$ cat src/rtl/ones_string_generator.sv
// Bit-serial generator of a word holding one run of ones (run_len ones starting at bit offset).
// Optional self-measurement of the generated run is enabled with the ONES_GEN_CHECK_EN macro.
module ones_string_generator #(
   parameter int word_size    = 32,
   parameter int counter_size = 6
) (
   input  logic                    clk,
   input  logic                    reset,
   input  logic                    start,
   input  logic [counter_size-1:0] run_len,
   input  logic [counter_size-1:0] offset,
   output logic [word_size-1:0]    word,
   output logic                    busy,
   output logic                    done,
   output logic                    err,
   output logic                    check_ok,
   output logic [1:0]              state_o
);

   // Handshake: start is sampled only in IDLE/DONE; busy marks BUILD, done marks DONE,
   // and word/err/check_ok are valid and held stable for as long as done is high.
   typedef enum logic [1:0] {
      S_IDLE  = 2'd0,
      S_BUILD = 2'd1,
      S_DONE  = 2'd2
   } state_t;

   localparam logic [counter_size:0]   WORD_SIZE_W = (counter_size+1)'(word_size);
   localparam logic [counter_size-1:0] LAST_IDX    = counter_size'(word_size - 1);

   state_t                  state_q;
   logic [word_size-1:0]    word_q;
   logic                    busy_q;
   logic                    done_q;
   logic                    err_q;
   logic [word_size-2:0]    sreg_q;
   logic [counter_size-1:0] index_q;
   logic [counter_size-1:0] offset_q;
   logic [counter_size:0]   sum_q;

   logic [counter_size:0]   sum_d;
   logic                    bit_d;
   logic [word_size-1:0]    sreg_d;

   // Sum is one bit wider than the operands so an illegal request can never wrap into range.
   always_comb begin
      sum_d  = {1'b0, run_len} + {1'b0, offset};
      bit_d  = (index_q >= offset_q) && ({1'b0, index_q} < sum_q);
      sreg_d = {sreg_q, bit_d};
   end

`ifdef ONES_GEN_CHECK_EN
   logic [counter_size-1:0] run_len_q;
   logic [counter_size-1:0] run_q;
   logic [counter_size-1:0] max_q;
   logic                    check_ok_q;
   logic [counter_size-1:0] run_d;
   logic [counter_size-1:0] max_d;

   always_comb begin
      run_d = bit_d ? run_q + 1'b1 : '0;
      max_d = (run_d > max_q) ? run_d : max_q;
   end

   assign check_ok = check_ok_q;
`else
   assign check_ok = 1'b0;
`endif

   always_ff @(posedge clk) begin
      if (reset) begin
         state_q  <= S_IDLE;
         word_q   <= '0;
         busy_q   <= 1'b0;
         done_q   <= 1'b0;
         err_q    <= 1'b0;
         sreg_q   <= '0;
         index_q  <= '0;
         offset_q <= '0;
         sum_q    <= '0;
`ifdef ONES_GEN_CHECK_EN
         run_len_q  <= '0;
         run_q      <= '0;
         max_q      <= '0;
         check_ok_q <= 1'b0;
`endif
      end else begin
         case (state_q)
            S_IDLE, S_DONE: begin
               if (start) begin
                  offset_q <= offset;
                  sum_q    <= sum_d;
`ifdef ONES_GEN_CHECK_EN
                  run_len_q  <= run_len;
                  run_q      <= '0;
                  max_q      <= '0;
                  check_ok_q <= 1'b0;
`endif
                  if (sum_d > WORD_SIZE_W) begin
                     state_q <= S_DONE;
                     err_q   <= 1'b1;
                     word_q  <= '0;
                     busy_q  <= 1'b0;
                     done_q  <= 1'b1;
                  end else begin
                     state_q <= S_BUILD;
                     err_q   <= 1'b0;
                     index_q <= LAST_IDX;
                     sreg_q  <= '0;
                     busy_q  <= 1'b1;
                     done_q  <= 1'b0;
                  end
               end
            end
            S_BUILD: begin
               sreg_q <= sreg_d[word_size-2:0];
`ifdef ONES_GEN_CHECK_EN
               run_q <= run_d;
               max_q <= max_d;
`endif
               if (index_q == '0) begin
                  word_q  <= sreg_d;
                  state_q <= S_DONE;
                  busy_q  <= 1'b0;
                  done_q  <= 1'b1;
`ifdef ONES_GEN_CHECK_EN
                  check_ok_q <= (max_d == run_len_q) && !err_q;
`endif
               end else begin
                  index_q <= index_q - 1'b1;
               end
            end
            default: begin
               state_q <= S_IDLE;
               busy_q  <= 1'b0;
               done_q  <= 1'b0;
            end
         endcase
      end
   end

   assign word    = word_q;
   assign busy    = busy_q;
   assign done    = done_q;
   assign err     = err_q;
   assign state_o = state_q;

endmodule

$ cat config.mk
export PLATFORM = ihp-sg13g2
export DESIGN_NAME = ones_string_generator
export DESIGN_NICKNAME = d
export VERILOG_FILES = /design/src/rtl/ones_string_generator.sv
export SDC_FILE = /design/constraint.sdc
export NUM_CORES = 1
export LEC_CHECK = 0
export BUFFER_PORTS_ARGS = -buffer_cell sg13g2_buf_2
export CELL_PAD_IN_SITES_DETAIL_PLACEMENT = 1
export CELL_PAD_IN_SITES_GLOBAL_PLACEMENT = 1
export CORE_AREA = 24 24 146 179
export CTS_CLUSTER_SIZE = 7
export DETAILED_ROUTE_END_ITERATION = 12
export DIE_AREA = 0 0 170 203
export PLACE_DENSITY_LB_ADDON = 0.1
export REMOVE_ABC_BUFFERS = 1
export SKIP_CTS_REPAIR_TIMING = 1
export SYNTH_ARGS = -nofsm -noshare
export SYNTH_HDL_FRONTEND = slang
export SYNTH_SLANG_ARGS = --single-unit
$ cat constraint.sdc
create_clock -name clk -period 3.26 [get_ports clk]
set_clock_uncertainty 0.05 [all_clocks]
set_input_delay 0.652 -clock clk [delete_from_list [all_inputs] [get_ports clk]]
set_output_delay 0.652 -clock clk [all_outputs]
set_load 0.02 [all_outputs]
# After elaboration in Yosys (flattened, before gate mapping)
# Index checks and enable logic that the tools add are counted.
op_classes:
  reduce_logical: 10
  mux: 23
  eq_ne: 7
  n_lt_le_gt_ge: 3
  addsub: 2
ops:
  columns: ["cell", "count"]
  rows:
  - ["two-way mux 32 bit", 3]
  - ["one-hot mux 32 bit (2 select lines)", 1]
  - ["two-way mux 31 bit", 2]
  - ["one-hot mux 31 bit (2 select lines)", 1]
  - ["two-way mux 6 bit", 3]
  - ["one-hot mux 6 bit (2 select lines)", 1]
  - ["!= test 2 bit (second input constant)", 5]
  - ["AND reduction 4 bit", 2]
  - ["adder 6 x 6 -> 7 bit", 1]
  - ["> comparator 7 x 6 -> 1 bit (second input constant)", 1]
  - ["< comparator 6 x 7 -> 1 bit", 1]
  - [">= comparator 6 bit", 1]
  - ["zero test 6 bit", 1]
  - ["two-way mux 1 bit", 6]
  - ["two-way mux 2 bit", 3]
  - ["subtractor 6 x 1 -> 6 bit (second input constant)", 1]
  - ["one-hot mux 1 bit (2 select lines)", 2]
  - ["one-hot mux 2 bit (2 select lines)", 1]
  - ["AND reduction 2 bit", 2]
  - ["AND reduction 3 bit", 1]
  - ["== test 2 x 1 -> 1 bit (second input constant)", 1]
  - ["== test 2 bit (second input constant)", 1]
  - ["zero test 2 bit", 1]
  - ["nonzero test 2 bit", 1]
  - ["other kinds (2)", 2]
totals:
  reg_bits: 87
  elab_cells: 54

# Longest topological paths before layout
# Gate-level depths: netlist of run 1.
logic_depth:
  word_depth: 5
  depth_mapped: 13
  mapped_depth_nobuf: 8

# Worst setup path before layout of run 1
# Ideal clock, no wire load.
synth_path:
  path_kind: "input to register"
  start: "input port offset[1]"
  end: "register sreg_q[2]"
  t_required_ns: 3.085
  path_stages: 11
  slack_ns: 1.256
  arrival_time_ns: 1.829
  setup_ns: 0.125
  path_cell_list: "buf_8 -> a22oi_1 -> nor3_1 -> o21ai_1 -> mux2_1 -> a221oi_1 -> o21ai_1 -> buf_4 -> buf_8 -> a21o_1 -> a21oi_2"
synth_via:
  elab_chain_len: 4
synth_lines:
  columns: ["element", "line", "text"]
  rows:
  - ["start, declared", "11", "input logic [counter_size-1:0] offset,"]
  - ["adder 6 x 6 -> 7 bit", "47", "sum_d = {1'b0, run_len} + {1'b0, offset};"]
  - ["> comparator 7 x 6 -> 1 bit", "99", "if (sum_d > WORD_SIZE_W) begin"]
  - ["!= test 2 bit (no source line)", null, null]
  - ["AND reduction 3 bit (no source line)", null, null]
  - ["end signal, assigned", "116", "sreg_q <= sreg_d[word_size-2:0];"]
  - ["end, declared", "36", "logic [word_size-2:0] sreg_q;"]
# Every way passes these cells.
# A chain may end at the register's enable or synchronous reset.

# Worst setup path after layout of run 1
layout_path:
  start: "input port offset[1]"
  end: "register word_q[14], in the netlist word[14]"
layout_via:
  elab_chain_len: 4
layout_lines:
  columns: ["element", "line", "text"]
  rows:
  - ["adder 6 x 6 -> 7 bit", "47", null]
  - ["> comparator 7 x 6 -> 1 bit", "99", null]
  - ["!= test 2 bit (no source line)", null, null]
  - ["AND reduction 4 bit (no source line)", null, null]
  - ["end signal, assigned", "122", "word_q <= sreg_d;"]
  - ["end, declared", "32", "logic [word_size-1:0] word_q;"]
# Every way passes these cells.

==> results_dict.tcl, run 1 <==
set metrics [dict create \
    timing.final.crit_period_ns 2.26 \
    synth_comb_area_leader "simple AND/OR/NAND/NOR gates" \
    wl_um 16700 \
    grt_pass1_vias 4091 \
    cts-root-buf "buf_8" \
    route.detailed.drc 0 \
    worstSetupEndpoint "word[14]$_SDFFE_PP0P_" \
    critPathRequiredTime_ns 3.38 \
    r2r_setup_slack_ns 1.37 \
    pre_cts_ws_ns 0.682 \
    die_x_um 170 \
    vias_per_cell 5.75 \
    yosys_warnings 1 \
    tns_ns 0 \
    worst_slack_ns 0.999 \
    track_usage 0.0682 \
    startpoint_type "input port" \
    route.metal3.wl_um 6810 \
    io_pins 53 \
    path_cells "buf_2 > a22oi_1 > o21ai_1 > a22oi_1 > and4_1 > a221oi_1 > o21ai_1 > buf_1 > buf_1 > a22oi_1 > nor2_1" \
    dpl.hpwl_um 13200 \
    yosysMostFrequentCell "nand2_1" \
    synth-seq-cells 85 \
    port_buffers 51 \
    status "complete, but fails checks" \
    cts_buffers 17 \
    synthTopCellsByCount "93 x nand2_1, 85 x dfrbpq_1, 53 x nor2_1" \
    coreArea_sq_um 18400 \
    wl_metal4_um 619 \
    cp_common_cell "a22oi_1" \
    leakagePower_nw 521 \
    grt_antenna_before_repair 0 \
    worstHoldPathType "reg -> reg" \
    wire_per_inst_um 24.9 \
    dominantRegCellSynth "dfrbpq_1" \
    syn_area_sq_um 8110 \
    synthDistinctLibCells 32 \
    wl_metal2_um 9300 \
    synth.area.top_cells "dfrbpq_1 51%, nand2_1 8.3%, a21oi_1 5.7%, a22oi_1 5.1%, a21o_1 4.9%" \
    final-instance-count-excl-fill 673 \
    cp_max_fo 8 \
    ys_seq_area_frac 0.513 \
    clock.fmax_ghz 0.442 \
    fin_crit_sh 0.694 \
    crit_type "in -> reg" \
    clockBufferDepth 2 \
    synth_top_cell_area_share 0.513 \
    tap_cells 0 \
    grt_remaining_overflow 0 \
    slowest_delay_ns 0.30 \
    max_slew_margin 0.848 \
    postLayoutCoreUtil 0.535 \
    reg2regPathDepth 10 \
    cp-startpoint "offset[1]" \
    drt.antenna.violating_nets 0 \
    syn_area_per_cell_sq_um 15.8 \
    violations "fanout limit" \
    power_density_nw_per_um2 273 \
    yosys.area_share.simple 0.201 \
    critPathArrivalTime_ns 2.38 \
    finalHoldViolations 0 \
    cts_tree "built" \
    htreeDepth 4 \
    synth_compound_area_frac 0.198 \
    antenna_cells 0 \
    synth_top_area_cell "dfrbpq_1" \
    clk_latency_ns 0.30 \
    synth_xor_area_frac 0.0179 \
    drive_above_1_share 0.116 \
    final_nets 679 \
    synthCells 514 \
    finalSetupViolCount 0 \
    dpl.cell_count 645 \
    drv_fanout 1 \
    row_count 40 \
    clock-sinks 85 \
    drt-initial-drc-count 172 \
    worst_pin_slew_ns 0.381 \
    synth_mux_area_frac 0.00447 \
    grt_max_degree 17 \
    r2r-end "word[14]$_SDFFE_PP0P_" \
    worst_ir_drop_vdd_mv 4.26 \
    firstDrtPassIters 4 \
    maxSlewViolCount 0 \
    die_h_um 203 \
    rsz0062_at_grt "no" \
    clk_pin_slew_ns 0.03 \
    place.gp.congestion 0.500 \
    cap_violations 0 \
    area_growth_pct 21.6 \
    start_util 0.440 \
    fin_hold_ws_ns 0.246 \
    vias 3873 \
    critical_path.slowest_cell "o21ai_1" \
    r2r_start "state_o[0]$_SDFFE_PP0P_" \
    die-area_sq_um 34500 \
    grt_pass1_wl_um 27100 \
    worstSetupEndpointType "flop" \
]
[area by class of cell]
class	count	area [sq um]
inverters	10	54.4
fillers	1271	8570
tie cells	86	624
repair buffers	97	802
clock buffers	17	749
flip-flops and latches	85	4160
multi-input cells	367	3410
clock inverters	11	59.9
[logic make-up after synthesis]
family / after synthesis
buf+inv: 60
flops: 85
simple gates: 204
compound gates: 151
xor+xnor: 10
mux: 2
other cells: 2
[stage by stage]
| stage | area (sq um) | power (mW) |
|---|---|---|
| finish | 9870 | 2.69 |
| floorplan | 8260 | 1.55 |
| CTS | 9870 | 2.71 |
| detailed placement | 9060 | 1.62 |
| global route | 9870 | 2.78 |
| global placement | 9060 | 1.61 |
[critical path, delay by kind of cell]
kind            cells  cell delay (ns)
compound gates      6             0.92
buf+inv             3             0.53
simple gates        2             0.28
[routing by layer]
metal   up-vias  part of all wire  global-route usage
Metal1     2035                 -                   -
Metal4        2             0.037             0.00141
Metal2     1751              0.56               0.183
Metal3       85              0.41              0.0973
Metal5        -           0.00036                   0
[power breakdown]
group          total (mW)  switching, mW  internal (mW)
Sequential           1.44         0.0101           1.43
Combinational       0.160          0.108         0.0520
Clock                1.09          0.342          0.744
Total                2.69          0.460           2.23
[registers in the layout, indices dropped and copies added (netlist names)]
name	count
sreg_q	31
word	32
index_q	6
offset_q	6
state_o	2
sum_q	7
err	1
[layout by cell type (no fill, tap or decap), types with 2 or more instances in the layout]
cell,instances
or2_1,6
a21oi_1,51
inv_1,21
a221oi_1,5
nand2_1,93
buf_16,16
buf_1,43
a22oi_1,38
nand2b_1,13
nor3_1,11
tiehi,85
nor2_1,53
o21ai_1,21
dfrbpq_1,85
buf_2,54
nand3_1,6
xnor2_1,8
xor2_1,2
and2_1,7
mux2_1,2
and4_1,2
nor2b_1,7
a21o_1,31
a21oi_2,5
[worst min-delay path by stage]
stage,start,to,slack (ns),cells after the start
6_report,word[0]$_SDFFE_PP0P_,word[0]$_SDFFE_PP0P_,0.25,2
5_1_grt,word[0]$_SDFFE_PP0P_,word[0]$_SDFFE_PP0P_,0.27,2
4_1_cts,word[0]$_SDFFE_PP0P_,word[0]$_SDFFE_PP0P_,0.25,2
3_5_place_dp,word[0]$_SDFFE_PP0P_,word[0]$_SDFFE_PP0P_,0.24,2
3_3_place_gp,word[0]$_SDFFE_PP0P_,word[0]$_SDFFE_PP0P_,0.23,2
2_1_floorplan,offset_q[0]$_SDFFE_PP0P_,offset_q[0]$_SDFFE_PP0P_,0.22,2
No activity file was read; power rests on OpenSTA's default activity.
==> inputs of run 2 (changes only) <==
ABC_AREA = 1   (was not set)
CORE_AREA = 24 24 148 182   (was 24 24 146 179)
DIE_AREA = 0 0 172 206   (was 0 0 170 203)
clock period = 2.05 ns   (was 3.26 ns; I/O delays follow)
==> run 2 against run 1 <==
Design area shrank 1.4%. Largest power group unchanged. Hold slack worse by 0.029 ns. Synthesized area is 5.4% lower. Clock power up 59%. The flow still finishes with violations (fanout limit). Sequential power grew 72%. Synthesized cell count fell by 0.97%. Setup slack worse by 0.71 ns. Cell count is 3.3% higher. Flip-flop and latch count is the same. Power increased by 79%. First-iteration DRC count fell by 7.0%.
==> results_dict.tcl, run 2 <==
set metrics [dict create \
    mostFrequentLayoutCell "nand2_1" \
    postLayoutCoreUtil 0.507 \
    grt_antenna_before_repair 0 \
    die-area_sq_um 35400 \
    largest_register_ff_count 32 \
    mostFrequentLayoutCells "110 x nand2_1, 85 x dfrbpq_1, 85 x tiehi" \
    fin_crit_sh 0.857 \
    grt_pass1_wl_um 24600 \
    pre_cts_ws_ns 0.00973 \
    synthTopCellsByCount "110 x nand2_1, 85 x dfrbpq_1, 59 x nor2_1" \
    grt_pass1_vias 3767 \
    grt_max_degree 17 \
    fillers 1367 \
    startpoint_type "flop" \
    clock.fmax_ghz 0.569 \
    drt.antenna.violating_nets 0 \
    place.gp.congestion 0.496 \
    critPathArrivalTime_ns 1.89 \
    reg2regPathDepth 12 \
    coreArea_sq_um 19200 \
    wl_um 15200 \
    vias 3533 \
    worstSetupEndpointType "flop" \
    cap_violations 0 \
    area_growth_pct 26.7 \
    synth_compound_area_frac 0.0969 \
    worst_pin_slew_ns 0.209 \
    design_area_sq_um 9730 \
    clockBufferDepth 2 \
    vias_per_cell 5.08 \
    start_util 0.400 \
    dpl.hpwl_um 12000 \
    dominantRegCellSynth "dfrbpq_1" \
    synth.area.top_cells "dfrbpq_1 54%, nand2_1 10%, a21oi_1 6.1%, nand3_1 5.8%, nor2_1 5.6%" \
    htreeDepth 4 \
    holdPathStages 2 \
    cts-root-buf "buf_8" \
    drive_above_1_share 0.140 \
    row_count 41 \
    clock-sinks 85 \
    syn_area_sq_um 7680 \
    port_buffers 51 \
    ys_seq_area_frac 0.542 \
    synth_comb_area_leader "simple AND/OR/NAND/NOR gates" \
    syn_area_per_cell_sq_um 15.1 \
    antenna_cells 0 \
    synthCells 509 \
    max_slew_margin 0.917 \
    finalSetupViolCount 0 \
    clk_latency_ns 0.30 \
    drt-initial-drc-count 160 \
    cts_tree "built" \
    drv_fanout 1 \
    leakagePower_nw 573 \
    track_usage 0.0610 \
    maxSlewViolCount 0 \
    synth_xor_area_frac 0.0170 \
    wire_per_inst_um 21.9 \
    yosysMostFrequentCell "nand2_1" \
    grt_remaining_overflow 0 \
    rsz0062_at_grt "no" \
    yosys_warnings 1 \
    r2r_setup_slack_ns 0.29 \
    status "complete, but fails checks" \
    die_h_um 206 \
    finalHoldViolations 0 \
    die_x_um 172 \
    io_pins 53 \
    tap_cells 0 \
    firstDrtPassIters 4 \
    final_nets 701 \
    synth_mux_area_frac 0 \
    route.detailed.drc 0 \
    worst_ir_drop_vdd_mv 8.72 \
    power_density_nw_per_um2 495 \
    synthDistinctLibCells 25 \
    cp_max_fo 8 \
    worst_slack_ns 0.294 \
    violations "fanout limit" \
    synth_top_area_cell "dfrbpq_1" \
    cts_buffers 17 \
    synth_top_cell_area_share 0.542 \
    worstHoldPathType "in -> reg" \
    clk_pin_slew_ns 0.03 \
    crit_type "reg -> reg" \
    timing.final.crit_period_ns 1.76 \
    yosys.area_share.simple 0.274 \
    critPathRequiredTime_ns 2.18 \
    placed_area_sq_um 8920 \
    synth-seq-cells 85 \
]
[run 2: worst max-delay path, cell delays in order, from the launching register on]
cell,delay (ns)
dfrbpq_1,0.25
nor3_2,0.16
nand2_1,0.10
nor2_1,0.09
inv_1,0.07
nor2_1,0.06
inv_1,0.06
o21ai_1,0.14
buf_1,0.21
buf_1,0.22
nand3_1,0.14
nand2_1,0.06
nor2_1,0.03
[run 2: logic make-up after synthesis]
kind of cell,Yosys count
xor gates and xnor gates,9
buffers and inverters,74
and+or+nand+nor,259
other,2
AOI/OAI and AO/OA,80
DFF,85
[run 2: layout make-up]
| cell class | instances | area, sq um | area share |
|---|---|---|---|
| inverters | 44 | 243 | 0.0250 |
| clock buffers | 17 | 749 | 0.0770 |
| multi-input cells | 348 | 2980 | 0.306 |
| flip-flops and latches | 85 | 4160 | 0.428 |
| clock inverters | 11 | 59.9 | 0.00615 |
| tie cells | 86 | 624 | 0.0641 |
| repair buffers | 104 | 916 | 0.0941 |
[run 2: per-layer routing]
metal | global-route usage | up-vias | routed length [um]
Metal5 | 0 | - | 0
Metal4 | 0 | 0 | 162
Metal3 | 0.0850 | 24 | 5910
Metal2 | 0.167 | 1532 | 9150
Metal1 | - | 1977 | -
[run 2: metrics by stage]
| step | hold WS, ns | cells | power (mW) | TNS [ns] |
|---|---|---|---|---|
| 2_1_floorplan | 0.227 | 563 | 2.85 | -38.05 |
| 3_3_place_gp | 0.243 | 667 | 3.10 | 0 |
| 3_5_place_dp | 0.248 | 667 | 3.12 | 0 |
| 4_1_cts | 0.204 | 695 | 4.87 | 0 |
| 5_1_grt | 0.216 | 695 | 5.01 | 0 |
| 6_report | 0.216 | 695 | 4.82 | 0 |
[run 2: worst paths after layout]
path	endpoint	from
setup / recovery	word[25]$_SDFFE_PP0P_	index_q[0]$_SDFFE_PP0P_
hold / removal	sreg_q[28]$_SDFFE_PP0P_	reset
setup reg to reg	word[25]$_SDFFE_PP0P_	index_q[0]$_SDFFE_PP0P_
hold reg to reg	sreg_q[9]$_SDFFE_PP0P_	sreg_q[9]$_SDFFE_PP0P_
[run 2: where the power goes]
part           switching (mW)  internal (mW)
clock network           0.548           1.18
logic                   0.395          0.224
registers              0.0502           2.42
==> inputs of run 3 (changes only) <==
CORE_AREA = 24 24 142 175   (was 24 24 148 182)
DIE_AREA = 0 0 166 199   (was 0 0 172 206)
clock period = 1.7 ns   (was 2.05 ns; I/O delays follow)
==> run 3 against run 2 <==
The run still ends with fanout limit unresolved. Count of clock-buffer cells in the layout unchanged. Global-route usage rose by 0.55 points. Via count rose by 4.8%. First-iteration DRC count shrank 9.4%. Critical endpoint is now index_q[0]$_SDFFE_PP0P_. Highest routed layer unchanged.
==> results_dict.tcl, run 3 (synthesized netlist as in run 2, its figures left out) <==
set metrics [dict create \
    mostFrequentLayoutCell "nand2_1" \
    wl_um 15500 \
    status "complete, but fails checks" \
    final_nets 721 \
    grt_remaining_overflow 0 \
    cts_tree "built" \
    startpoint_type "input port" \
    maxSlewViolCount 0 \
    clock.fmax_ghz 0.652 \
    worstSetupEndpointType "flop" \
    coreArea_sq_um 17300 \
    die_x_um 166 \
    drt-initial-drc-count 145 \
    grt_pass1_wl_um 25500 \
    route.detailed.drc 0 \
    grt_max_degree 17 \
    clk_pin_slew_ns 0.03 \
    violations "fanout limit" \
    drv_fanout 1 \
    leakagePower_nw 445 \
    wl_metal4_um 317 \
    drive_above_1_share 0.151 \
    design_area_sq_um 9950 \
    antenna_cells 0 \
    die_h_um 199 \
    hp-start "reset" \
    top_layer "Metal4" \
    die-area_sq_um 33000 \
    finalHoldViolations 0 \
    cts-root-buf "buf_8" \
    fin_crit_sh 0.903 \
    route.metal3.wl_um 5710 \
    clk_latency_ns 0.30 \
    mostFrequentLayoutCells "109 x nand2_1, 85 x tiehi, 84 x dfrbpq_1" \
    cp-startpoint "offset[1]" \
    drt.antenna.violating_nets 0 \
    htreeDepth 4 \
    r2r-end "word[29]$_SDFFE_PP0P_" \
    place.gp.congestion 0.490 \
    placed_area_sq_um 9120 \
    clockBufferDepth 2 \
    cap_violations 0 \
    power_density_nw_per_um2 589 \
    worstHoldPathType "in -> reg" \
    timing.final.crit_period_ns 1.53 \
    grt_pass1_vias 3993 \
    track_usage 0.0665 \
    reg2regPathDepth 13 \
    wl_metal2_um 9500 \
    clock-sinks 85 \
    crit_type "in -> reg" \
    max_slew_margin 0.909 \
    row_count 39 \
    vias 3702 \
    r2r_start "index_q[2]$_SDFFE_PP0P_" \
    tap_cells 0 \
    cts_buffers 17 \
    worstSetupEndpoint "index_q[0]$_SDFFE_PP0P_" \
    finalSetupViolCount 0 \
    cp_max_fo 8 \
    r2r_setup_slack_ns 0.20 \
    area_growth_pct 29.5 \
    critPathRequiredTime_ns 1.81 \
    start_util 0.443 \
    port_buffers 51 \
    worst_pin_slew_ns 0.229 \
    vias_per_cell 5.18 \
    largest_register_ff_count 32 \
    holdPathStages 2 \
    firstDrtPassIters 4 \
    total_power_mw 5.86 \
    wire_per_inst_um 21.7 \
    rsz0062_at_grt "no" \
    dpl.hpwl_um 12200 \
    io_pins 53 \
    grt_antenna_before_repair 0 \
    critPathArrivalTime_ns 1.64 \
    worst_ir_drop_vdd_mv 17.8 \
]
-- run 3: worst min path at each step --
stage	slack [ns]	endpoint
global placement	0.24	sreg_q[21]$_SDFFE_PP0P_
global route	0.13	sreg_q[24]$_SDFFE_PP0P_
floorplan	0.23	sreg_q[0]$_SDFFE_PP0P_
detailed placement	0.25	sreg_q[14]$_SDFFE_PP0P_
finish	0.15	sreg_q[21]$_SDFFE_PP0P_
CTS	0.14	sreg_q[23]$_SDFFE_PP0P_
-- run 3: area by class of cell --
cell class	instances	area, sq um
fill	1212	7390
tie	86	624
sequential	85	4170
clock buffer	17	749
timing repair buffer	124	1120
clock inverter	11	59.9
multi-input combinational	348	2980
inverter	44	243
-- run 3: stage by stage --
stage	setup WS (ns)	std cells	TNS [ns]	hold WS, ns	util
detailed placement	-0.188	686	-8.05	0.249	0.526
global route	0.00102	715	0	0.130	0.574
global placement	-0.131	686	-4.70	0.242	0.526
floorplan	-1.57	563	-62.09	0.227	-
CTS	0.0907	714	0	0.143	0.573
finish	0.166	715	0	0.154	0.574
-- run 3: report_power, final --
part	switching, mW	internal (mW)
Combinational	0.494	0.305
Clock	0.661	1.43
Sequential	0.0591	2.92
-- run 3: routing by layer --
metal   vias up  global-route usage
Metal5        -                   0
Metal4        0             0.00109
Metal3       43              0.0881
Metal2     1643               0.190
Metal1     2016                   -
-- run 3: worst max-delay path: stages --
cell and delay [ns]:
buf_2 0.07, nor2_1 0.08, o21ai_1 0.10, nand2_1 0.05
nand2_1 0.06, nand2_1 0.05, nand2_2 0.06, nand2_2 0.04
nand2_1 0.07, nand2_1 0.05, nand2_1 0.07, buf_1 0.09
nor2_2 0.07, nand2_2 0.09, buf_8 0.10, nand2_2 0.06
nand2_1 0.09, a21oi_1 0.10
